--- src/rtl/tile_scheduler_pkg.sv ---
// Shared types and timing helpers for the systolic-array tile scheduler.
package tile_scheduler_pkg;

   typedef enum logic [2:0] {
      IDLE   = 3'd0,
      LOAD_W = 3'd1,
      STREAM = 3'd2,
      DRAIN  = 3'd3,
      FINISH = 3'd4
   } sched_state_t;

   localparam int SYS_ROWS_DEF = 2;
   localparam int SYS_COLS_DEF = 2;
   localparam int SCHED_LAT    = SYS_ROWS_DEF + SYS_COLS_DEF - 1;

   // Array fill/flush latency from first A row in to first result row out.
   function automatic int sched_lat(input int sys_rows, input int sys_cols);
      return sys_rows + sys_cols - 1;
   endfunction

endpackage

--- src/rtl/tile_scheduler_delay_line.sv ---
// Fixed-depth valid+payload shift register aligning accumulator writes with array output.
module tile_delay_line #(
   parameter int LAT = 3,
   parameter int PW  = 6
) (
   input  logic          clk,
   input  logic          rst,
   input  logic          in_valid,
   input  logic [PW-1:0] in_payload,
   output logic          out_valid,
   output logic [PW-1:0] out_payload
);

   logic [LAT-1:0] vld_q;
   logic [PW-1:0]  pay_q [LAT];

   // Shift valid and payload one stage per cycle; reset clears every stage.
   always_ff @(posedge clk) begin
      if (rst) begin
         vld_q <= {LAT{1'b0}};
         for (int s = 0; s < LAT; s++) begin
            pay_q[s] <= {PW{1'b0}};
         end
      end else begin
         for (int s = LAT - 1; s > 0; s--) begin
            vld_q[s] <= vld_q[s-1];
            pay_q[s] <= pay_q[s-1];
         end
         vld_q[0] <= in_valid;
         pay_q[0] <= in_payload;
      end
   end

   assign out_valid   = vld_q[LAT-1];
   assign out_payload = pay_q[LAT-1];

endmodule

--- src/rtl/tile_scheduler.sv ---
// Sequences one tiled matrix multiply on the systolic array (k inner, n outer).
// Optional TILE_SCHED_PERF_EN adds perf_cycles/perf_stall counters.
module tile_scheduler
   import tile_scheduler_pkg::*;
#(
   parameter int SYS_ROWS = 2,
   parameter int SYS_COLS = 2,
   parameter int W_DEPTH  = 16,
   parameter int A_DEPTH  = 16,
   parameter int DIM_W    = 8
) (
   input  logic                       clk,
   input  logic                       rst,
   input  logic                       start,
   input  logic [DIM_W-1:0]           m_rows,
   input  logic [DIM_W-1:0]           k_tiles,
   input  logic [DIM_W-1:0]           n_tiles,
   output logic                       busy,
   output logic                       done,
   output logic                       cfg_err,
   output logic                       w_rd_en,
   output logic [$clog2(W_DEPTH)-1:0] w_rd_addr,
   output logic                       w_load,
   output logic                       a_rd_en,
   output logic [$clog2(A_DEPTH)-1:0] a_rd_addr,
   output logic                       acc_wr_en,
   output logic [$clog2(A_DEPTH)-1:0] acc_addr,
   output logic                       acc_first,
   output logic                       acc_last,
   output logic [DIM_W-1:0]           tile_n
`ifdef TILE_SCHED_PERF_EN
   ,
   output logic [31:0]                perf_cycles,
   output logic [31:0]                perf_stall
`endif
);

   localparam int LAT = sched_lat(SYS_ROWS, SYS_COLS);
   localparam int WAW = $clog2(W_DEPTH);
   localparam int AAW = $clog2(A_DEPTH);
   localparam int PW  = AAW + 2;
   localparam logic [DIM_W-1:0] ONE = DIM_W'(1);

   sched_state_t     state_q, state_d;
   logic [DIM_W-1:0] cnt_q, cnt_d;
   logic [DIM_W-1:0] k_q, k_d;
   logic [DIM_W-1:0] n_q, n_d;
   logic [DIM_W-1:0] m_cfg_q, m_cfg_d;
   logic [DIM_W-1:0] kt_q, kt_d;
   logic [DIM_W-1:0] nt_q, nt_d;
   logic             cfg_err_q, cfg_err_d;
   logic             w_load_q;
   logic             cfg_bad_s;
   logic             accept_s;
   logic [PW-1:0]    acc_payload_s;
   logic [PW-1:0]    acc_payload_out_s;

   assign cfg_bad_s = (m_rows == {DIM_W{1'b0}}) || (k_tiles == {DIM_W{1'b0}}) ||
                      (n_tiles == {DIM_W{1'b0}}) || (32'(m_rows) > 32'(A_DEPTH)) ||
                      ((32'(k_tiles) * 32'(n_tiles) * 32'(SYS_ROWS)) > 32'(W_DEPTH));
   assign accept_s  = (state_q == IDLE) && start && !cfg_bad_s;

   // State, counters and latched job dimensions.
   always_ff @(posedge clk) begin
      if (rst) begin
         state_q   <= IDLE;
         cnt_q     <= {DIM_W{1'b0}};
         k_q       <= {DIM_W{1'b0}};
         n_q       <= {DIM_W{1'b0}};
         m_cfg_q   <= {DIM_W{1'b0}};
         kt_q      <= {DIM_W{1'b0}};
         nt_q      <= {DIM_W{1'b0}};
         cfg_err_q <= 1'b0;
         w_load_q  <= 1'b0;
      end else begin
         state_q   <= state_d;
         cnt_q     <= cnt_d;
         k_q       <= k_d;
         n_q       <= n_d;
         m_cfg_q   <= m_cfg_d;
         kt_q      <= kt_d;
         nt_q      <= nt_d;
         cfg_err_q <= cfg_err_d;
         w_load_q  <= w_rd_en;
      end
   end

   // Next-state logic: per-phase cycle counter, k inner / n outer tile walk.
   always_comb begin
      state_d   = state_q;
      cnt_d     = cnt_q;
      k_d       = k_q;
      n_d       = n_q;
      m_cfg_d   = m_cfg_q;
      kt_d      = kt_q;
      nt_d      = nt_q;
      cfg_err_d = 1'b0;
      case (state_q)
         IDLE: begin
            if (start && cfg_bad_s) begin
               cfg_err_d = 1'b1;
            end else if (accept_s) begin
               m_cfg_d = m_rows;
               kt_d    = k_tiles;
               nt_d    = n_tiles;
               cnt_d   = {DIM_W{1'b0}};
               k_d     = {DIM_W{1'b0}};
               n_d     = {DIM_W{1'b0}};
               state_d = LOAD_W;
            end else begin
               state_d = IDLE;
            end
         end
         LOAD_W: begin
            if (cnt_q == DIM_W'(SYS_ROWS - 1)) begin
               cnt_d   = {DIM_W{1'b0}};
               state_d = STREAM;
            end else begin
               cnt_d = cnt_q + ONE;
            end
         end
         STREAM: begin
            if (cnt_q == (m_cfg_q - ONE)) begin
               cnt_d   = {DIM_W{1'b0}};
               state_d = DRAIN;
            end else begin
               cnt_d = cnt_q + ONE;
            end
         end
         DRAIN: begin
            if (cnt_q == DIM_W'(LAT - 1)) begin
               cnt_d = {DIM_W{1'b0}};
               if (k_q != (kt_q - ONE)) begin
                  k_d     = k_q + ONE;
                  state_d = LOAD_W;
               end else if (n_q != (nt_q - ONE)) begin
                  k_d     = {DIM_W{1'b0}};
                  n_d     = n_q + ONE;
                  state_d = LOAD_W;
               end else begin
                  k_d     = {DIM_W{1'b0}};
                  n_d     = {DIM_W{1'b0}};
                  state_d = FINISH;
               end
            end else begin
               cnt_d = cnt_q + ONE;
            end
         end
         FINISH: begin
            state_d = IDLE;
         end
         default: begin
            state_d = IDLE;
         end
      endcase
   end

   // Buffer read strobes and addresses, decoded from the current phase only.
   always_comb begin
      w_rd_en       = 1'b0;
      w_rd_addr     = {WAW{1'b0}};
      a_rd_en       = 1'b0;
      a_rd_addr     = {AAW{1'b0}};
      acc_payload_s = {PW{1'b0}};
      if (state_q == LOAD_W) begin
         w_rd_en   = 1'b1;
         w_rd_addr = WAW'((32'(n_q) * 32'(kt_q) + 32'(k_q)) * 32'(SYS_ROWS) + 32'(cnt_q));
      end else if (state_q == STREAM) begin
         a_rd_en       = 1'b1;
         a_rd_addr     = AAW'((32'(k_q) * 32'(m_cfg_q) + 32'(cnt_q)) % 32'(A_DEPTH));
         acc_payload_s = {AAW'(cnt_q), (k_q == {DIM_W{1'b0}}), (k_q == (kt_q - ONE))};
      end else begin
         w_rd_en = 1'b0;
      end
   end

   tile_delay_line #(
      .LAT (LAT),
      .PW  (PW)
   ) u_acc_delay (
      .clk         (clk),
      .rst         (rst),
      .in_valid    (a_rd_en),
      .in_payload  (acc_payload_s),
      .out_valid   (acc_wr_en),
      .out_payload (acc_payload_out_s)
   );

   assign acc_addr  = acc_payload_out_s[PW-1:2];
   assign acc_first = acc_payload_out_s[1];
   assign acc_last  = acc_payload_out_s[0];
   assign busy      = (state_q != IDLE);
   assign done      = (state_q == FINISH);
   assign cfg_err   = cfg_err_q;
   assign w_load    = w_load_q;
   assign tile_n    = n_q;

`ifdef TILE_SCHED_PERF_EN
   logic [31:0] perf_cycles_q;
   logic [31:0] perf_stall_q;

   // Busy and stall counters: cleared on acceptance, frozen once back in IDLE.
   always_ff @(posedge clk) begin
      if (rst) begin
         perf_cycles_q <= 32'd0;
         perf_stall_q  <= 32'd0;
      end else if (accept_s) begin
         perf_cycles_q <= 32'd0;
         perf_stall_q  <= 32'd0;
      end else if (state_q != IDLE) begin
         perf_cycles_q <= perf_cycles_q + 32'd1;
         if ((state_q == LOAD_W) || (state_q == DRAIN)) begin
            perf_stall_q <= perf_stall_q + 32'd1;
         end
      end
   end

   assign perf_cycles = perf_cycles_q;
   assign perf_stall  = perf_stall_q;
`endif

endmodule
--- config.mk ---
export PLATFORM = ihp-sg13g2
export DESIGN_NAME = tile_scheduler
export DESIGN_NICKNAME = d
export VERILOG_FILES = /design/src/rtl/tile_scheduler_pkg.sv /design/src/rtl/tile_scheduler_delay_line.sv /design/src/rtl/tile_scheduler.sv
export SDC_FILE = /design/constraint.sdc
export NUM_CORES = 1
export LEC_CHECK = 0
export BUFFER_PORTS_ARGS = -buffer_cell sg13g2_buf_2
export CELL_PAD_IN_SITES_DETAIL_PLACEMENT = 1
export CELL_PAD_IN_SITES_GLOBAL_PLACEMENT = 1
export CORE_ASPECT_RATIO = 1.75
export CORE_UTILIZATION = 52
export DETAILED_ROUTE_END_ITERATION = 16
export PLACE_DENSITY_LB_ADDON = 0.15
export SLEW_MARGIN = 10
export SYNTH_ARGS = -nofsm -noshare
export SYNTH_HDL_FRONTEND = slang
export SYNTH_SLANG_ARGS = --single-unit
--- constraint.sdc ---
create_clock -name clk -period 6.5 [get_ports clk]
set_input_delay 0.975 -clock clk [delete_from_list [all_inputs] [get_ports clk]]
set_output_delay 0.975 -clock clk [all_outputs]
set_load 0.05 [all_outputs]
### Word level (Yosys, flattened, before mapping)

Memories as Yosys holds them, arrays and structs flattened.
Cells that the tools add are included.

| word-level totals | value |
|---|---|
| flip-flop bits (word level) | 56 |
| RAM bits | 18 |
| bits of input ports | 27 |
| output and inout port bits | 29 |
| word-level logic and storage cells | 104 |
| memories kept | 1 |

| operators by class | value |
|---|---|
| add/sub/neg operators | 9 |
| $mul | 3 |
| $lt $le $gt $ge | 2 |
| equality and inequality tests | 16 |
| muxes and demuxes | 36 |
| bitwise logic cells | 5 |
| reductions and logical operators | 22 |

Memory list:

| name | depth | bits a word | read ports | clocked after memory_dff | wr ports | RTL line | source |
|---|---|---|---|---|---|---|---|
| u_acc_delay.pay_q | 3 | 6 | 3 | 0 | 3 | tile_scheduler_delay_line.sv:15 | `logic [PW-1:0] pay_q [LAT];` |

Operators with widths:

| cell | number |
|---|---|
| two-way mux 8 bit | 10 |
| zero test 8 bit | 4 |
| one-hot mux 8 bit (2 select lines) | 2 |
| one-hot mux 8 bit (4 select lines) | 1 |
| two-way mux 6 bit | 5 |
| adder 8 x 1 -> 8 bit, second input constant | 3 |
| subtractor 8 x 1 -> 8 bit, second input constant | 3 |
| two-way mux 3 bit | 6 |
| > comparator 17 x 5 -> 1 bit, second input constant | 1 |
| == test 8 bit | 2 |
| multiplier 8 x 8 -> 16 bit | 1 |
| != test 8 bit | 2 |
| two-way mux 4 bit | 3 |
| != test 2 bit, second input constant | 6 |
| one-hot mux 3 bit (4 select lines) | 1 |
| adder 4 bit | 2 |
| == test 8 x 1 -> 1 bit, second input constant | 1 |
| == test 8 x 2 -> 1 bit, second input constant | 1 |
| > comparator 8 x 5 -> 1 bit, second input constant | 1 |
| multiplier 8 x 8 -> 3 bit | 1 |
| multiplier 8 x 8 -> 4 bit | 1 |
| two-way mux 1 bit | 8 |
| AND reduction 4 bit | 2 |
| == test 3 x 2 -> 1 bit, second input constant | 2 |
| 15 further kinds | 24 |

### Depth between registers and ports, before layout

Gate-level depths: netlist of the first run.

| logic depth | value |
|---|---|
| depth after elaboration | 10 |
| mapped depth | 17 |
| gate-level depth less buffers | 12 |

### Hierarchy

Synthesis of the first run repeated with hierarchy kept, for this count alone.

| unflattened totals | value |
|---|---|
| cells, all modules | 969 |
| area total of the unflattened synthesis | 12884.9 um^2 |

Modules (own cells, without submodules):

| module | times used | cells an instance | area each (um^2) | seq. area each (um^2) |
|---|---|---|---|---|
| tile_scheduler | 1 | 918 | 11495.1 | 2596.4 |
| tile_delay_line | 1 | 51 | 1389.8 | 1028.8 |

### Worst setup path after synthesis of the first run

Ideal clock, no wire load.

| path | value |
|---|---|
| path type | in2reg |
| start | input port n_tiles[6] |
| end | register n_q[1] (netlist: tile_n[1]) |
| library setup time | 0.118 ns |
| arrival time | 2.893 ns |
| data required time | 6.382 ns |
| slack | 3.489 ns |
| stages on the path | 16 |
| path through | buf_8 -> buf_4 -> nand2_1 -> xor2_1 -> xnor2_1 -> a21o_1 -> a22oi_1 -> buf_4 -> o21ai_1 -> nand4_1 -> a221oi_1 -> and4_1 -> a21oi_2 -> buf_8 -> nor4_2 -> a21o_1 |

| between the ends | value |
|---|---|
| word-level cells in the longest chain between the ends | 8 |

Ends and longest elaborated chain:

| element | RTL line | source |
|---|---|---|
| start, declared | tile_scheduler.sv:17 | `input logic [DIM_W-1:0] n_tiles,` |
| branches (longest 3 deep; another with > comparator 17 x 5 -> 1 bit) | n/a |  |
| logical OR 1 bit * | tile_scheduler.sv:59 | `(n_tiles == {DIM_W{1'b0}}) \|\| (32'(m_rows) > 32'(A_DEPTH)) \|\|` |
| zero test 1 bit | tile_scheduler.sv:61 | `assign accept_s = (state_q == IDLE) && start && !cfg_bad_s;` |
| logical AND 1 bit | tile_scheduler.sv:61 |  |
| != test 2 bit (no line) | n/a |  |
| AND reduction 5 bit (no line) * | n/a |  |
| end signal, assigned | tile_scheduler.sv:69 | `n_q <= {DIM_W{1'b0}};` |
| end signal, assigned | tile_scheduler.sv:79 | `n_q <= n_d;` |
| end, declared | tile_scheduler.sv:47 | `logic [DIM_W-1:0] n_q, n_d;` |

Mark *: on every way between the ends.
A chain may end at the register's enable or synchronous reset.

### Worst setup path after layout of the first run

| path | value |
|---|---|
| start | input port k_tiles[2] |
| end | register kt_q[1] |

| between the ends | value |
|---|---|
| word-level cells in the longest chain between the ends | 8 |

Ends and longest elaborated chain:

| element | RTL line | source |
|---|---|---|
| start, declared | tile_scheduler.sv:16 | `input logic [DIM_W-1:0] k_tiles,` |
| branches (longest 4 deep; another with > comparator 17 x 5 -> 1 bit) | n/a |  |
| logical OR 1 bit * | tile_scheduler.sv:59 |  |
| zero test 1 bit or logical AND 1 bit (tied branches) | tile_scheduler.sv:61, tile_scheduler.sv:100 |  |
| logical AND 1 bit or inverter 1 bit (tied branches) | n/a |  |
| AND reduction 3 bit (no line) * | n/a |  |
| end signal, assigned | tile_scheduler.sv:71 | `kt_q <= {DIM_W{1'b0}};` |
| end signal, assigned | tile_scheduler.sv:81 | `kt_q <= kt_d;` |
| end, declared | tile_scheduler.sv:49 | `logic [DIM_W-1:0] kt_q, kt_d;` |

Marks and branches as above.

==> results by group, run 1 <==
GRT
  • Number of global-route vias before repair: 6784
  • Gr ovfl total: 0
  • Metal3 global-route usage: 12.05%
  • Metal4 Usage GRT: 0.2952%
  • GRT Max-Usage Layer: Metal2
  • Global Route Metal2 Usage: 32.78%
  • Largest net degree at the start of global routing: 17
  • Initial antenna violation count: 0
  • First-pass GRT wire length: 45.63 mm
  • GRT Total Usage: 10.62%

Timing
  • Final Hold Fails: 0
  • Clock skew: 7.204 ps
  • Fmax: 262.7 MHz
  • Setup TNS: 0 ps
  • Final setup vio count: 0
  • Relative slew margins: 68.13%
  • Final period util: 58.55%
  • Max-fanout violation count: 1
  • Fin crit period: 3806 ps
  • Worst Tran Pin Value: 799.0 ps
  • Unrepaired setup endpoints after global routing: no
  • Max Slew Vio Count: 0

Layout
  • Fin cells: 1118
  • Most frequent cells in the layout: nand2_1, o21ai_1, a21oi_1
  • Post-route cell area: 14120 um2
  • Layout cell share with drive strength beyond 1: 6.977%
  • Area Growth Syn to Fin: 10.56%
  • Layout Nets: 1141
  • Final antenna diode count: 0
  • Commonest non-fill, non-tap cell in the layout: nand2_1

Setup path
  • CP Launch Type: input pin
  • Crit path kind: in2reg
  • Crit path max fanout: 8
  • Setup slack, reg-to-reg: 3690 ps
  • Worst Path Arrival: 3970 ps
  • Reg2reg start: nt_q[0]
  • R2r endpoint: tile_n[1]
  • Worst Setup End Kind: flip-flop
  • Critical Path RT: 6660 ps
  • Worst Reg-to-Reg Cells: 12

Synthesis
  • Syn Inst Count: 991
  • Synth area leaders: dfrbpq_1, xnor2_1, nand2_1
  • Synth cell types: 35
  • Top cell type's share of synthesized area: 28.40%
  • Synth warn: 2
  • Synthesized area per cell: 12.88 um2
  • Synth Register Bits: 74
  • Synth Cell Area: 12770 um2
  • Sequential fraction of the synthesis area: 28.40%
  • Biggest area consumer among synthesized cells: dfrbpq_1

Die
  • Die W: 153.5 um
  • I/O Pins: 56
  • Die H: 242.3 um
  • Placement Rows: 54
  • Core area: 24100 um2
  • Die Area: 37180 um2
  • Initial Util: 52.97%
  • Tap Cells: 0

CTS
  • Post-CTS Setup Inserts: 0
  • CTS Buf Count: 17
  • H-tree levels: 4
  • Root Driver: buf_8
  • Post_cts resized: 0
  • TritonCTS clock tree: done
  • Sinks on Clock Net: 74
  • Clock buffer depth: 2
  • Worst-Skew Late Latency: 300 ps
  • Clk slew on worst S/H paths: 30 ps
  • CTS Hold Bufs: 0

Run status
  • Failing checks: fanout limit
  • Outcome: complete, but fails checks

Min path
  • Worst Hold Depth: 1
  • HP Class: reg2reg
  • Hold worst-path end: u_acc_delay.vld_q[1]
  • Hold_sp: u_acc_delay.vld_q[0]

Place
  • DP Cell Count: 1095
  • HPWL Detailed: 23.00 mm
  • GP Congestion: 0.4874
  • DP Area: 13330 um2
  • Port-buffer cells: 55

Route
  • Vias: 6923
  • First-pass DRT Iterations: 4
  • DRC violations left: 0
  • Via-to-Cell Ratio: 6.192
  • Antenna-violating nets left: 0
  • WL/cell: 25.55 um
  • Drt total wl: 28.57 mm
  • DRT iter0 DRCs: 477

Power
  • Peak VDD IR: 2.875 mV
  • Cell Pwr Density: 106.9 nW/um2
  • Leak Pwr: 563.8 nW

Job
  • Max Cap Viol: 0
[power breakdown]
| group | total, mW | internal [mW] | switching, mW |
|---|---|---|---|
| clock | 0.529 | 0.371 | 0.158 |
| combinational | 0.335 | 0.114 | 0.221 |
| sequential | 0.644 | 0.638 | 0.00587 |
[flip-flops by register name, summed over array words and instances (netlist names), 3 cells and up]
signal             count
u_acc_delay.pay_q     18
cnt_q                  8
k_q                    8
kt_q                   8
m_cfg_q                8
nt_q                   8
tile_n                 8
state_q                3
u_acc_delay.vld_q      3
[cell usage after synthesis (all sizes together)]
cell,instances
nand2,144
buf,93
o21ai,79
a21oi,78
dfrbpq,74
xnor2,74
nor2,64
and2,40
xor2,37
inv,35
nor2b,32
nor3,29
a21o,27
a22oi,27
nand3,22
nand4,22
nor4,21
nand2b,19
mux2,18
or2,13
a221oi,11
and3,8
or3,8
nand3b,7
and4,6
or4,2
tiehi,1
[cells by family (layout without fill, tap and decap cells)]
kind of cell | Yosys count | after routing | share of synthesized area [%]
and+or+nand+nor | 437 | 437 | 29.90
AOI/OAI and AO/OA | 222 | 222 | 17.43
buffers and inverters | 128 | 182 | 9.039
xor gates and xnor gates | 111 | 111 | 12.62
DFF | 74 | 74 | 28.40
muxes | 18 | 18 | 2.558
other | 1 | 74 | 0.05685
[through the flow]
step / util [%] / setup slack, ps / power (mW) / hold slack, ps
floorplan: - / 3489 / 0.9019 / 246.4
global placement: 55.32 / 2435 / 0.9723 / 247.7
detailed placement: 55.32 / 2434 / 0.9776 / 250.7
CTS: 58.57 / 2700 / 1.510 / 258.2
global route: 58.57 / 2410 / 1.572 / 266.2
finish: 58.57 / 2694 / 1.508 / 258.1
[final cells by class]
cell class | instances | area (um2)
Clock buffer | 17 | 749.3
Sequential cell | 74 | 3625
Multi-Input combinational cell | 788 | 7982
Tie cell | 74 | 537.1
Timing Repair Buffer | 124 | 999.7
Fill cell | 1786 | 9986
Clock inverter | 6 | 32.66
Inverter | 35 | 190.5
[worst max-delay path by stage]
stage,slack [ps],to,from,cells after the start
after floorplan,3490,tile_n[1],n_tiles[6],16
after global placement,2430,kt_q[1],k_tiles[0],16
after detailed placement,2430,kt_q[1],k_tiles[2],17
after CTS,2700,kt_q[1],k_tiles[2],17
after global routing,2410,kt_q[1],k_tiles[2],17
final,2690,kt_q[1],k_tiles[2],17
[per-layer routing]
metal   part of all wire [%]  wire [um]
Metal2                    62      17670
Metal5                     0          0
Metal3                    34       9651
Metal4                   4.4       1247
[worst max-delay path: stages]
cell and delay (ps):
buf_2 80, buf_1 150, buf_1 170, buf_1 180
nand4_1 180, o21ai_1 120, xnor2_1 220, or4_1 150
o21ai_1 60, a21oi_1 100, mux2_1 220, a221oi_1 200
nand4_1 450, nor2_2 250, buf_1 240, nand2_1 120
a21oi_1 80
(Power assumes the default switching activity.)
==> inputs of run 2 (changes only) <==
ABC_AREA = 1   (was default)
CORE_UTILIZATION = 43   (was 52)
clock period = 3.4 ns   (was 6.5 ns; I/O delays follow)
==> results by group, run 2 <==
Run status
  • Outcome: finished, final reports clean

CTS
  • Post_cts resized: 0
  • Sinks on Clock Net: 74
  • CTS Hold Bufs: 0
  • H-tree levels: 4
  • Worst-Skew Late Latency: 280 ps
  • Root Driver: buf_8
  • Post-CTS Setup Inserts: 0
  • Clock buffer depth: 3
  • Clk slew on worst S/H paths: 20 ps
  • CTS Buf Count: 25
  • TritonCTS clock tree: done

Die
  • Die W: 164.6 um
  • Core area: 28800 um2
  • Initial Util: 43.89%
  • Placement Rows: 59
  • Tap Cells: 0
  • I/O Pins: 56
  • Die H: 261.8 um
  • Die Area: 43090 um2

Layout
  • Most frequent cells in the layout: nand2_1, inv_1, nand3_1
  • Final antenna diode count: 0
  • Reg with most FFs: u_acc_delay.pay_q
  • Layout Nets: 1227
  • Commonest non-fill, non-tap cell in the layout: nand2_1
  • Layout cell share with drive strength beyond 1: 12.62%
  • Area Growth Syn to Fin: 11.13%
  • Largest register FFs: 18
  • Fin cells: 1204

Route
  • Vias: 6678
  • WL/cell: 23.78 um
  • Via-to-Cell Ratio: 5.547
  • DRT iter0 DRCs: 354
  • DRC violations left: 0
  • Antenna-violating nets left: 0
  • First-pass DRT Iterations: 4
  • Drt total wl: 28.63 mm

Synthesis
  • Synthesized area per cell: 11.98 um2
  • Prevailing post-synth register cell: dfrbpq_1
  • Post-synthesis simple-gate area fraction: 38.40%
  • Post-synthesis compound-gate area fraction: 8.756%
  • Synth Cell Area: 12640 um2
  • Top cell type's share of synthesized area: 28.68%
  • Synth warn: 2
  • Synth Register Bits: 74
  • Sequential fraction of the synthesis area: 28.68%
  • Syn Inst Count: 1055
  • Largest family of logic cells by synthesized area: simple AND/OR/NAND/NOR gates
  • Biggest area consumer among synthesized cells: dfrbpq_1
  • Synth cell types: 34
  • Most common cell in the netlist: nand2_1
  • Synth top cells by count: nand2_1, inv_1, nand3_1
  • Post-synthesis mux area share: 0%
  • Synth area leaders: dfrbpq_1, nand2_1, xnor2_1
  • Fraction of synthesized cell area in xor and xnor cells: 12.40%

Min path
  • Worst Hold Depth: 1
  • Hold_sp: u_acc_delay.pay_q[0][3]
  • HP Class: reg2reg

Power
  • Leak Pwr: 850.5 nW
  • Peak VDD IR: 7.520 mV
  • Cell Pwr Density: 210.4 nW/um2
  • Power Total: 2.955 mW

Setup path
  • Crit path max-delay cell type: buf_1
  • WP buf/inv: 5
  • CP Launch Type: input pin
  • Cell repeated most along the worst path: nand2_2
  • Setup slack, reg-to-reg: 1170 ps
  • Reg2reg start: m_cfg_q[0]
  • Worst Setup EP: tile_n[1]
  • CP top delay family: simple AND/OR/NAND/NOR gates
  • R2r endpoint: state_q[0]
  • Crit path max fanout: 8
  • Critical Path RT: 3560 ps
  • CP Depth: 25
  • Crit path kind: in2reg
  • Worst Path Arrival: 3110 ps
  • Worst Reg-to-Reg Cells: 16
  • Worst Setup End Kind: flip-flop
  • CP startpoint: k_tiles[2]
  • CP peak stage delay: 200 ps

Timing
  • Final period util: 86.77%
  • Max-fanout violation count: 0
  • Final setup vio count: 0
  • Clock skew: 4.110 ps
  • Fin crit period: 2950 ps
  • Worst Tran Pin Value: 455.7 ps
  • Setup TNS: 0 ps
  • Final Hold Fails: 0
  • Unrepaired setup endpoints after global routing: no
  • Worst setup margin: 449.9 ps
  • Fmax: 339.0 MHz
  • Hold WS: 256.0 ps
  • Relative slew margins: 81.82%
  • Max Slew Vio Count: 0

Place
  • GP Congestion: 0.5008
  • Port-buffer cells: 55
  • Post-Place Worst Slack: 197.5 ps
  • HPWL Detailed: 24.13 mm
  • DP Cell Count: 1173

GRT
  • Initial antenna violation count: 0
  • Number of global-route vias before repair: 6681
  • First-pass GRT wire length: 44.63 mm
  • GRT Total Usage: 9.070%
  • Largest net degree at the start of global routing: 9
  • Gr ovfl total: 0

Job
  • Max Cap Viol: 0
-- run 2: cell count changes in the layout (fill, tap and decap cells not counted), moves of 33 or more --
| cell | change |
|---|---|
| inv_1 | +94 |
| nand3_1 | +91 |
| nand2_1 | +71 |
| o21ai_1 | -43 |
| nand2_2 | +38 |
| and2_1 | -35 |
| buf_1 | -33 |
-- run 2: area by class of cell --
| class | count | area (um2) |
|---|---|---|
| fillers | 2244 | 14750 |
| clock buffers | 25 | 763.9 |
| repair buffers | 96 | 820.1 |
| multi-input cells | 795 | 7528 |
| tie cells | 74 | 537.1 |
| flip-flops and latches | 74 | 3625 |
| clock inverters | 6 | 32.66 |
| inverters | 134 | 738.5 |
-- run 2: report_power, final --
group	switching [mW]	internal, mW
Clock	0.318	0.711
Combinational	0.461	0.222
Sequential	0.0182	1.22
-- run 2: worst min-delay path by stage --
stage	to	slack, ps
global placement	u_acc_delay.pay_q[0][7]	250
detailed placement	u_acc_delay.vld_q[1]	250
CTS	u_acc_delay.pay_q[0][11]	260
finish	u_acc_delay.pay_q[0][9]	260
global route	u_acc_delay.pay_q[0][9]	260
floorplan	u_acc_delay.pay_q[0][10]	250
-- run 2: cell families (layout without fill, tap and decap cells) --
logic type / Yosys count / in the layout
AOI/OAI and AO/OA: 117 / 117
xor gates and xnor gates: 108 / 108
buffers and inverters: 185 / 261
DFF: 74 / 74
other: 1 / 74
and+or+nand+nor: 570 / 570
-- run 2: worst register-to-register path, stage by stage (launching register included) --
cell and delay [ps]:
dfrbpq_1 250, nor2_1 130, nand2_1 100, nor2_1 130, inv_1 60, nor2_1 140
inv_1 60, nor3_1 140, nor2_1 80, xnor2_1 80, nand3_1 100, o21ai_1 170
nand2_1 110, a21oi_1 160, nand2_1 180, a21oi_1 100, nor2b_1 120
-- run 2: per-layer routing --
metal | track usage [%] | vias up | wire length, um
Metal1 | - | 3630 | -
Metal2 | 27.48 | 2952 | 18500
Metal3 | 10.06 | 92 | 9043
Metal4 | 0.4497 | 4 | 1084
Metal5 | 0 | - | 4
-- run 2: metrics by stage --
stage	instance area, um2	utilization (%)
after floorplan	13170	-
after global placement	13250	46.01
after detailed placement	13250	46.01
after CTS	14050	48.77
after global routing	14050	48.77
final	14050	48.77
==> inputs of run 3 (changes only) <==
CORE_ASPECT_RATIO = 0.75   (was 1.75)
PLACE_DENSITY_LB_ADDON = 0.1   (was 0.15)
==> results by group, run 3 (same netlist as run 2, synthesis figures left out) <==
Power
  • Part of the power in the clock network: 34.6%
  • Reg power frac: 42.4%
  • Combinational share of power: 23.0%
  • Cell Pwr Density: 209.2 nW/um2
  • Leak Pwr: 832.3 nW
  • NetSw: 0.7727 mW
  • Switching Fraction: 26.41%
  • Power Total: 2.926 mW
  • Peak VDD IR: 13.23 mV
  • Int Power: 2.152 mW

Setup path
  • CP peak stage delay: 180 ps
  • Critical Path RT: 3570 ps
  • CP startpoint: k_tiles[3]
  • Crit path max fanout: 8
  • CP top delay family: simple AND/OR/NAND/NOR gates
  • Worst Reg-to-Reg Cells: 13
  • Crit path max-delay cell type: buf_1
  • WP buf/inv: 5
  • Worst Setup EP: tile_n[1]
  • CP Depth: 24
  • R2r endpoint: tile_n[1]
  • CP Cell Sequence: buf_2, buf_1, nand2_1, nand2_1, o21ai_1, xnor2_1, a21oi_2, inv_1, nand2_1, nand3_1, nand3_1, nand2_1, nand2b_1, nand2_1, nor2_1, nand3_1, nor2_2, nand4_1, buf_2, nand2_2, buf_1, nand3_1, nand2_1, a21oi_1
  • Worst Path Arrival: 3120 ps
  • Reg2reg start: kt_q[0]
  • CP Launch Type: input pin
  • Cell repeated most along the worst path: nand2_1
  • Crit path kind: in2reg
  • Setup slack, reg-to-reg: 1280 ps
  • Worst Setup End Kind: flip-flop

CTS
  • Sinks on Clock Net: 74
  • H-tree levels: 4
  • TritonCTS clock tree: done
  • Worst-Skew Late Latency: 300 ps
  • Post-CTS Setup Inserts: 0
  • Clk slew on worst S/H paths: 30 ps
  • Post_cts resized: 0
  • Clock buffer depth: 2
  • CTS Buf Count: 17
  • Root Driver: buf_8
  • CTS Hold Bufs: 0

Timing
  • Fmax: 339.4 MHz
  • Unrepaired setup endpoints after global routing: no
  • Final period util: 86.65%
  • Worst Tran Pin Value: 568.0 ps
  • Final Hold Fails: 0
  • Final setup vio count: 0
  • Relative slew margins: 77.35%
  • Max Slew Vio Count: 0
  • Max-fanout violation count: 1
  • Fin crit period: 2946 ps
  • Setup TNS: 0 ps
  • Clock skew: 7.107 ps

Layout
  • Commonest non-fill, non-tap cell in the layout: nand2_1
  • Fin cells: 1192
  • Final antenna diode count: 0
  • Area Growth Syn to Fin: 10.64%
  • Layout cell share with drive strength beyond 1: 11.91%
  • Final Core Density: 49.35%
  • Largest register FFs: 18
  • Layout Nets: 1215
  • Reg with most FFs: u_acc_delay.pay_q
  • Most frequent cells in the layout: nand2_1, inv_1, nand3_1

Route
  • WL/cell: 22.82 um
  • Antenna-violating nets left: 0
  • Via-to-Cell Ratio: 5.471
  • DRT iter0 DRCs: 216
  • First-pass DRT Iterations: 4
  • DRC violations left: 0
  • Drt total wl: 27.21 mm
  • Vias: 6521

Min path
  • HP Class: reg2reg

GRT
  • GRT Total Usage: 8.750%
  • Initial antenna violation count: 0
  • First-pass GRT wire length: 44.11 mm
  • Largest net degree at the start of global routing: 17
  • Number of global-route vias before repair: 7135
  • Gr ovfl total: 0

Place
  • Port-buffer cells: 55
  • HPWL Detailed: 22.90 mm
  • DP Cell Count: 1169
  • GP Congestion: 0.4831

Run status
  • Outcome: complete, but fails checks
  • Failing checks: fanout limit

Die
  • Initial Util: 44.60%
  • Placement Rows: 38
  • I/O Pins: 56
  • Die Area: 42740 um2
  • Core area: 28340 um2
  • Die H: 183.5 um
  • Die W: 233.0 um
  • Tap Cells: 0

Job
  • Max Cap Viol: 0
[run 3: changes by cell type in the layout (fill, tap and decap cells not counted), sizes merged]
cell,change
buf,-12
[run 3: routing by layer]
metal	part of all wire, %	vias up	routed length [um]	GRT usage, %
Metal2	48	2913	13120	18.89
Metal5	0	-	0	0
Metal1	-	3580	-	-
Metal4	0.44	0	120	0
Metal3	51	28	13970	16.29
[run 3: worst reg2reg max path: stages, from the launching register on]
cell and delay (ps):
dfrbpq_1 230, nor2_1 130, nand2b_1 100, nor2_1 100, inv_1 60, nor3_1 190, xnor2_1 150, nand2b_1 100
nand4_1 240, nand2_1 230, buf_1 220, nand3_1 150, nand2_1 60, a21oi_1 60
[run 3: cell type report]
class                      count  area, um2
fill                        2170      14350
multi-input combinational    795       7528
sequential                    74       3625
timing repair buffer          92      772.9
clock buffer                  17      749.3
inverter                     134      738.5
tie                           74      537.1
clock inverter                 6      32.66
[run 3: worst min path at each step]
stage                     depth (start not counted)  slack, ps                        to                    start
after detailed placement                          1        250   u_acc_delay.pay_q[0][9]  u_acc_delay.pay_q[0][3]
after global routing                              1        260   u_acc_delay.pay_q[0][6]  u_acc_delay.pay_q[0][0]
after CTS                                         1        250  u_acc_delay.pay_q[0][14]  u_acc_delay.pay_q[0][8]
after floorplan                                   1        250  u_acc_delay.pay_q[0][10]  u_acc_delay.pay_q[0][4]
final                                             1        260   u_acc_delay.pay_q[0][6]  u_acc_delay.pay_q[0][0]
after global placement                            1        250   u_acc_delay.pay_q[0][8]  u_acc_delay.pay_q[0][2]
[run 3: metrics by stage]
stage          hold WS [ps]  worst slack [ps]  instance area [um2]
2_1_floorplan         246.4             927.5                13170
3_3_place_gp          247.8             190.1                13200
3_5_place_dp          249.5             182.9                13200
4_1_cts               252.8             489.6                13980
5_1_grt               261.3             129.4                13980
6_report              255.9             453.9                13980
[run 3: power groups by stage]
stage	clock network [mW]	logic, mW	registers, mW
after global routing	1.07	0.757	1.24
final	1.01	0.674	1.24
after CTS	1.03	0.674	1.24
after detailed placement	0	0.672	1.25
after global placement	0	0.662	1.25
after floorplan	0	0.524	1.25
